**src/rtl/control_unit.sv**
```systemverilog
// Multicycle main-control FSM: sequences fetch, decode, execute, memory and
// write-back micro-steps for add/sub/and, addi, lw, sw, beq, bne and j.
module control_unit #(
    parameter int MEM_WAIT_CYCLES = 1
) (
    input  logic       clk,
    input  logic       reset,
    input  logic [5:0] opcode,
    input  logic [5:0] funct,
    input  logic       alu_zero,
    input  logic       alu_ovf,
    output logic       pc_write,
    output logic [1:0] pc_src,
    output logic       iord,
    output logic       mem_write,
    output logic       ir_write,
    output logic       mdr_write,
    output logic       ab_write,
    output logic       aluout_write,
    output logic       epc_write,
    output logic       reg_write,
    output logic       reg_dst,
    output logic       mem_to_reg,
    output logic       alu_src_a,
    output logic [1:0] alu_src_b,
    output logic [2:0] alu_func,
    output logic [3:0] state
);

    typedef enum logic [3:0] {
        S_RESET      = 4'd0,
        S_FETCH      = 4'd1,
        S_FETCH_WAIT = 4'd2,
        S_DECODE     = 4'd3,
        S_EXEC_R     = 4'd4,
        S_WB_R       = 4'd5,
        S_EXEC_I     = 4'd6,
        S_WB_I       = 4'd7,
        S_ADDR       = 4'd8,
        S_MEM_RD     = 4'd9,
        S_MEM_WAIT   = 4'd10,
        S_WB_LW      = 4'd11,
        S_MEM_WR     = 4'd12,
        S_BRANCH     = 4'd13,
        S_JUMP       = 4'd14,
        S_EXCEPT     = 4'd15
    } state_t;

    localparam int CW = (MEM_WAIT_CYCLES > 1) ? $clog2(MEM_WAIT_CYCLES) : 1;
    localparam logic [CW-1:0] WAIT_LAST = CW'(MEM_WAIT_CYCLES - 1);

    localparam logic [5:0] OP_RTYPE = 6'h00;
    localparam logic [5:0] OP_ADDI  = 6'h08;
    localparam logic [5:0] OP_LW    = 6'h23;
    localparam logic [5:0] OP_SW    = 6'h2B;
    localparam logic [5:0] OP_BEQ   = 6'h04;
    localparam logic [5:0] OP_BNE   = 6'h05;
    localparam logic [5:0] OP_J     = 6'h02;
    localparam logic [5:0] FN_ADD   = 6'h20;
    localparam logic [5:0] FN_SUB   = 6'h22;
    localparam logic [5:0] FN_AND   = 6'h24;

    state_t        state_q, state_d;
    logic [CW-1:0] wait_q, wait_d;
    logic          wait_last;
    logic          funct_ok;

    always_ff @(posedge clk) begin
        if (!reset) begin
            state_q <= S_RESET;
            wait_q  <= '0;
        end else begin
            state_q <= state_d;
            wait_q  <= wait_d;
        end
    end

    assign wait_last = (wait_q == WAIT_LAST);
    assign funct_ok  = (funct == FN_ADD) || (funct == FN_SUB) || (funct == FN_AND);
    assign state     = state_q;

    always_comb begin
        state_d      = state_q;
        wait_d       = '0;
        pc_write     = 1'b0;
        pc_src       = 2'b00;
        iord         = 1'b0;
        mem_write    = 1'b0;
        ir_write     = 1'b0;
        mdr_write    = 1'b0;
        ab_write     = 1'b0;
        aluout_write = 1'b0;
        epc_write    = 1'b0;
        reg_write    = 1'b0;
        reg_dst      = 1'b0;
        mem_to_reg   = 1'b0;
        alu_src_a    = 1'b0;
        alu_src_b    = 2'b00;
        alu_func     = 3'b000;

        unique case (state_q)
            S_RESET: state_d = S_FETCH;
            S_FETCH: begin
                alu_src_a = 1'b1;
                alu_src_b = 2'b01;
                alu_func  = 3'b001;
                pc_write  = 1'b1;
                state_d   = S_FETCH_WAIT;
            end
            // Memory latency is absorbed here; the IR loads only once data is valid.
            S_FETCH_WAIT: begin
                if (wait_last) begin
                    ir_write = 1'b1;
                    state_d  = S_DECODE;
                end else begin
                    wait_d = wait_q + CW'(1);
                end
            end
            S_DECODE: begin
                ab_write     = 1'b1;
                alu_src_a    = 1'b1;
                alu_src_b    = 2'b11;
                alu_func     = 3'b001;
                aluout_write = 1'b1;
                if (opcode == OP_RTYPE && funct_ok)            state_d = S_EXEC_R;
                else if (opcode == OP_ADDI)                    state_d = S_EXEC_I;
                else if (opcode == OP_LW || opcode == OP_SW)   state_d = S_ADDR;
                else if (opcode == OP_BEQ || opcode == OP_BNE) state_d = S_BRANCH;
                else if (opcode == OP_J)                       state_d = S_JUMP;
                else                                           state_d = S_EXCEPT;
            end
            S_EXEC_R: begin
                aluout_write = 1'b1;
                if (funct == FN_SUB)      alu_func = 3'b010;
                else if (funct == FN_AND) alu_func = 3'b011;
                else                      alu_func = 3'b001;
                // Logical AND cannot overflow, so only add/sub trap.
                state_d = (alu_ovf && funct != FN_AND) ? S_EXCEPT : S_WB_R;
            end
            S_WB_R: begin
                reg_write = 1'b1;
                reg_dst   = 1'b1;
                state_d   = S_FETCH;
            end
            S_EXEC_I: begin
                alu_src_b    = 2'b10;
                alu_func     = 3'b001;
                aluout_write = 1'b1;
                state_d      = alu_ovf ? S_EXCEPT : S_WB_I;
            end
            S_WB_I: begin
                reg_write = 1'b1;
                state_d   = S_FETCH;
            end
            S_ADDR: begin
                alu_src_b    = 2'b10;
                alu_func     = 3'b001;
                aluout_write = 1'b1;
                state_d      = (opcode == OP_LW) ? S_MEM_RD : S_MEM_WR;
            end
            S_MEM_RD: begin
                iord    = 1'b1;
                state_d = S_MEM_WAIT;
            end
            S_MEM_WAIT: begin
                iord = 1'b1;
                if (wait_last) begin
                    mdr_write = 1'b1;
                    state_d   = S_WB_LW;
                end else begin
                    wait_d = wait_q + CW'(1);
                end
            end
            S_WB_LW: begin
                reg_write  = 1'b1;
                mem_to_reg = 1'b1;
                state_d    = S_FETCH;
            end
            S_MEM_WR: begin
                iord      = 1'b1;
                mem_write = 1'b1;
                state_d   = S_FETCH;
            end
            S_BRANCH: begin
                alu_func = 3'b010;
                pc_src   = 2'b01;
                pc_write = ((opcode == OP_BEQ) && alu_zero) || ((opcode == OP_BNE) && !alu_zero);
                state_d  = S_FETCH;
            end
            S_JUMP: begin
                pc_src   = 2'b10;
                pc_write = 1'b1;
                state_d  = S_FETCH;
            end
            // PC already points past the faulting instruction, so EPC = PC - 4.
            S_EXCEPT: begin
                alu_src_a = 1'b1;
                alu_src_b = 2'b01;
                alu_func  = 3'b010;
                epc_write = 1'b1;
                pc_src    = 2'b11;
                pc_write  = 1'b1;
                state_d   = S_FETCH;
            end
            default: state_d = S_RESET;
        endcase
    end

endmodule

```
**config.mk**
```make
export PLATFORM = asap7
export DESIGN_NAME = control_unit
export DESIGN_NICKNAME = d
export VERILOG_FILES = /design/src/rtl/control_unit.sv
export SDC_FILE = /design/constraint.sdc
export NUM_CORES = 1
export LEC_CHECK = 0
export BUFFER_PORTS_ARGS = -buffer_cell BUFx2_ASAP7_75t_R
export CORE_MARGIN = 1
export CORE_UTILIZATION = 47
export CORNER = BC
export DETAILED_ROUTE_END_ITERATION = 12
export PLACE_DENSITY = 0.83
export SETUP_SLACK_MARGIN = 50.0
export SLEW_MARGIN = 20
export SYNTH_ARGS = -nofsm -noshare
export SYNTH_HDL_FRONTEND = slang
export SYNTH_SLANG_ARGS = --single-unit
```
**constraint.sdc**
```tcl
# times in ps, capacitances in fF
create_clock -name clk -period 190 [get_ports clk]
set_input_delay 19 -clock clk [delete_from_list [all_inputs] [get_ports clk]]
set_output_delay 19 -clock clk [all_outputs]
set_load 0.5 [all_outputs]
```
==> results of run 1 <==
flip-flops by register name (all words and copies together) (netlist names):
name,cells
state,4
wait_q,1
layout make-up:
type                            count  area share
Tie cell                            2     0.00487
Clock buffer                        4      0.0252
Multi-Input combinational cell     77       0.446
Sequential cell                     5      0.0836
Tap cell                           34      0.0552
Inverter                           13      0.0398
Timing Repair Buffer               65       0.345
per-stage QoR:
stage	worst slack, ps	util
after floorplan	39.2	-
after global placement	24.5	0.654
after detailed placement	23.5	0.654
after CTS	1.53	0.769
after global routing	-4.38	0.843
final	-0.610	0.843
kinds of logic (layout without fill, tap and decap cells):
family,count (synthesis),count (layout)
simple gates,52,52
xor+xnor,2,2
compound gates,23,23
buf+inv,20,82
flops,5,5
other cells,1,2
layout by cell type, fill, tap and decap left out, types with 2 or more instances in the layout:
cell / n
AND3x1: 9
AND2x4: 5
AND2x2: 7
DFFHQNx2: 3
OA211x2: 6
BUFx6f: 15
BUFx3: 22
TIELOx1: 2
OR4x1: 2
OAI21x1: 3
OR2x2: 3
AO21x1: 7
DFFHQNx1: 2
NAND2x1: 5
BUFx2: 30
OR5x1: 2
AND5x1: 2
AND4x1: 3
INVx1: 9
OA21x2: 3
OR3x1: 5
NOR2x1: 5
AO221x1: 2
routing by layer:
layer | share of wire | vias to the layer above | routed length, um | track usage
M1 | - | 486 | - | -
M2 | 0.31 | 665 | 115 | 0.159
M3 | 0.53 | 138 | 197 | 0.188
M4 | 0.13 | 20 | 48 | 0.0350
M5 | 0.035 | 0 | 13 | 0.0308
M6 | 0 | 0 | 0 | 0
M7 | 0 | - | 0 | 0
worst max path at each step:
stage,startpoint,to,slack (ps),cells past startpoint
2_1_floorplan,state[2],state[3],39,5
3_3_place_gp,state[3],pc_write,24,5
3_5_place_dp,state[3],pc_write,23,5
4_1_cts,state[1],aluout_write,2,6
5_1_grt,state[1],alu_src_b[1],-4,6
6_report,state[1],aluout_write,-0.6,6
worst max-delay path: cells and delay by family, from the launching register on:
family	cells	cell delay, ps
AND/OR/NAND/NOR	4	59
flip-flops	1	52
AO/OA/AOI/OAI	1	19
buffers and inverters	1	12
power by group:
| part | internal [W] | switching (W) | leakage (nW) |
|---|---|---|---|
| sequential | 0.0000713 | 0.0000276 | 0.913 |
| clock | 0.0000561 | 0.0000199 | 0.359 |
| combinational | 0.000395 | 0.000255 | 12.8 |
timing repair:
item / CTS / global route
pin swaps: 7 / 10
gates cloned: 0 / 1
endpoints found under the setup margin: 23 / 23
resized for setup: 29 / 18
setup buffers: 14 / 9
==> flow_summary.json, run 1 <==
{
  "clkTransAtPathRegs_ps": 11,
  "grt_pass1_wl_um": 480,
  "final_nets": 183,
  "grt_use_total": 0.0855,
  "hp-class": "in -> reg",
  "drc": 0,
  "setup_ws_ps": -0.610,
  "rrSetupSlack_ps": 8,
  "die-area_um2": 44.7,
  "max_stage_delay_ps": 52,
  "leakage_nw": 14.1,
  "stdcell_count": 200,
  "diodes": 0,
  "synthTopCellsByArea": "DFFHQNx1 (14%), AND2x2 (9.3%), AND3x1 (7.6%), OA211x2 (6.8%), AO21x1 (5.9%)",
  "crit_fanout": 3,
  "dp_hpwl_um": 208,
  "cts_tree": "built",
  "cts_buffer_depth": 2,
  "synth_seq_cells": 5,
  "synthDominantCellAreaShare": 0.141,
  "placed_cells": 172,
  "multi_input_area_um2": 8.02,
  "grt_max_degree": 15,
  "synth_comb_area_leader": "simple AND/OR/NAND/NOR gates",
  "design_area_um2": 18.0,
  "drive_above_1_share": 0.639,
  "synth.distinct_cells": 28,
  "synth_compound_area_frac": 0.242,
  "ant_nets": 0,
  "hold_viol": 0,
  "yosysMostFrequentCell": "AND2x2",
  "drt-initial-drc-count": 18,
  "syn_avg_cell_area_um2": 0.100,
  "end_kind": "output pin",
  "power_density_mw_per_mm2": 45900,
  "worstSkewPairLatency_ps": 28,
  "synth-adder-area-share": 0,
  "holdPathStages": 2,
  "synth-xor-area-share": 0.0311,
  "synth_commonest_cells": "AND2x2 (11), INVx1 (10), AND3x1 (9), AO21x1 (7)",
  "tightest_slew_ps": 35.3,
  "initial_core_util": 0.484,
  "tns_ps": -1.20,
  "cpMaxStageDelayCell": "DFFHQNx2",
  "relSlewSlack": 0.890,
  "ys_seq_area_frac": 0.141,
  "fmax_mhz": 5250,
  "area_growth_pct": 74.3,
  "worstSetupPathType": "reg -> out",
  "reg2regPathDepth": 7,
  "firstDrtPassIters": 2,
  "dieHeight_um": 6.68,
  "clkSinkCount": 5,
  "async_flop_share": 0,
  "holdWs_ps": 20.4,
  "worstPathCellList": "NAND2x2 > NOR2x1 > AO21x1 > AND2x2 > OR2x2 > BUFx3",
  "ios": 39,
  "final.period_utilization": 1.00,
  "grt_pass1_vias": 1109,
  "cp.arrival_ps": 172,
  "hold_end": "state[2]",
  "rr_endpoint": "state[3]",
  "postPlaceCellArea_um2": 13.9,
  "die_w_um": 6.68,
  "syn-cell-area_um2": 10.3,
  "nFillCells": 102,
  "violations": "setup timing",
  "cts_hold_buf": 0,
  "synth-main-ff-cell": "DFFHQNx1",
  "htree_levels": 1,
  "synth_top_cell_by_area": "DFFHQNx1",
  "grt_setup_unrepaired": "yes",
  "cts_buffers": 3,
  "root_buffer": "BUFx2",
  "core_area_um2": 21.3,
  "wire_per_inst_um": 1.88,
  "seqCellArea_um2": 1.50,
  "wl_um": 375,
  "synth_simple_gate_area_frac": 0.471,
  "cp.required_ps": 171,
  "status": "finished, violations left",
  "yosys_warnings": 1,
  "finalClockSkew_ps": 1.76,
  "via_count": 1309,
  "num_rows": 17,
  "startpoint_type": "register",
  "fin_crit_ps": 191,
  "place_congestion": 0.534,
  "maxCapViolCount": 0,
  "ir_worst_vdd_v": 0.0144,
  "rr_startpoint": "state[1]",
  "via_per_inst": 6.55,
  "port_buffers": 37,
  "hp-start": "reset",
  "finalPower_w": 0.000825,
  "syn_inst": 103,
  "slew_viol_final": 0,
  "setup_violations": 2,
  "overflow": 0
}
(Power assumes the default switching activity.)
==> run 2: changes to the inputs <==
- HOLD_SLACK_MARGIN: unset -> 8.0
- clock period: 190 -> 200 ps (I/O delays scaled with it)
==> run 2 against run 1 <==
Net effect: final area shrank 2.0%; critical endpoint is now alu_func[0]; critical path type unchanged; final cell count shrank 1.5%; sequential share of layout area grew 0.17 points; the run now ends clean; clock skew shrank 0.69 ps; critical path depth shrank 1; power shrank 16%; largest cell class unchanged.
==> flow_summary.json, run 2 (synthesis gave the netlist of run 1 again) <==
{
  "initial_core_util": 0.484,
  "ant_nets": 0,
  "clkTransAtPathRegs_ps": 9,
  "final.period_utilization": 0.945,
  "layout_common_cells": "BUFx3 (29), BUFx2 (27), BUFx6f (10), INVx1 (9)",
  "port_buffers": 37,
  "diodes": 0,
  "final_common_cell": "BUFx3",
  "cts_hold_buf": 0,
  "cts_buffers": 3,
  "wire_per_inst_um": 1.65,
  "nFillCells": 112,
  "fin_crit_ps": 189,
  "setup_violations": 0,
  "drt-initial-drc-count": 19,
  "die_w_um": 6.68,
  "grt_pass1_wl_um": 469,
  "wl_um": 325,
  "cts_buffer_depth": 2,
  "dieHeight_um": 6.68,
  "placed_cells": 172,
  "cp.required_ps": 180,
  "postPlaceCellArea_um2": 13.9,
  "worstSetupPathType": "reg -> out",
  "holdWs_ps": 25.3,
  "ios": 39,
  "ir_worst_vdd_v": 0.0136,
  "fmax_mhz": 5290,
  "largest_reg_flops": 4,
  "maxCapViolCount": 0,
  "tightest_slew_ps": 32.7,
  "grt_setup_unrepaired": "yes",
  "drive_above_1_share": 0.650,
  "area_growth_pct": 70.7,
  "hp-class": "in -> reg",
  "grt_pass1_vias": 1141,
  "place_congestion": 0.503,
  "grt_use_total": 0.0828,
  "root_buffer": "BUFx2",
  "relSlewSlack": 0.898,
  "m3_length_um": 169,
  "dp_hpwl_um": 221,
  "worstSkewPairLatency_ps": 26,
  "final_nets": 180,
  "core_area_um2": 21.3,
  "die-area_um2": 44.7,
  "cts_tree": "built",
  "tns_ps": 0,
  "stdcell_count": 197,
  "end_kind": "output pin",
  "status": "completed",
  "finalClockSkew_ps": 1.07,
  "overflow": 0,
  "htree_levels": 1,
  "via_per_inst": 6.31,
  "crit_fanout": 8,
  "num_rows": 17,
  "m2_length_um": 96,
  "via_count": 1244,
  "clkSinkCount": 5,
  "cp.arrival_ps": 169,
  "design_area_um2": 17.6,
  "firstDrtPassIters": 2,
  "hold_viol": 0,
  "startpoint_type": "register",
  "grt_max_degree": 9,
  "m4_length_um": 39,
  "power_density_mw_per_mm2": 39200,
  "leakage_nw": 14.1,
  "drc": 0,
  "slew_viol_final": 0
}
## run 2: area by class of cell
type / count / area [um2] / share of cell area
tie: 2 / 0.0875 / 0.00497
inverter: 13 / 0.656 / 0.0373
sequential: 5 / 1.50 / 0.0853
tap: 34 / 0.991 / 0.0563
clock buffer: 4 / 0.292 / 0.0166
timing repair buffer: 62 / 5.67 / 0.322
multi-input combinational: 77 / 8.40 / 0.477
## run 2: path summary, 6_finish.rpt
kind,cells past startpoint,slack (ps),start,end
max reg2reg,8,30,state[2],state[1]
min,2,25,reset,state[2]
min reg2reg,2,79,wait_q,state[0]
max,5,11,state[1],alu_func[0]
## run 2: critical path: stages (launching register included)
cell	delay [ps]
DFFHQNx2	51
BUFx3	24
AND4x1	24
INVx1	6
AO32x1	22
BUFx2	14
## run 2: layer usage
metal	track usage	vias up	part of all wire
M1	-	480	-
M2	0.148	634	0.30
M3	0.186	104	0.52
M4	0.0262	26	0.12
M5	0.0398	0	0.058
M6	0	0	0
M7	0	-	0
## run 2: power by group
group / internal [W] / leakage [nW] / switching (W)
Clock: 0.0000262 / 0.174 / 0.0000158
Combinational: 0.000333 / 13.1 / 0.000218
Sequential: 0.0000679 / 0.913 / 0.0000291
Total: 0.000427 / 14.1 / 0.000263
## run 2: what timing repair did
item,CTS,global route
pin swaps,3,11
resized for setup,16,29
setup buffers,11,10
endpoints found under the setup margin,23,23
## run 2: through the flow
step | power, W | utilization | worst slack (ps)
after global placement | 0.000456 | 0.654 | 28.1
after detailed placement | 0.000460 | 0.654 | 26.2
after global routing | 0.000709 | 0.826 | 7.99
after CTS | 0.000582 | 0.731 | 12.7
after floorplan | 0.000377 | - | 49.2
final | 0.000690 | 0.826 | 11.0
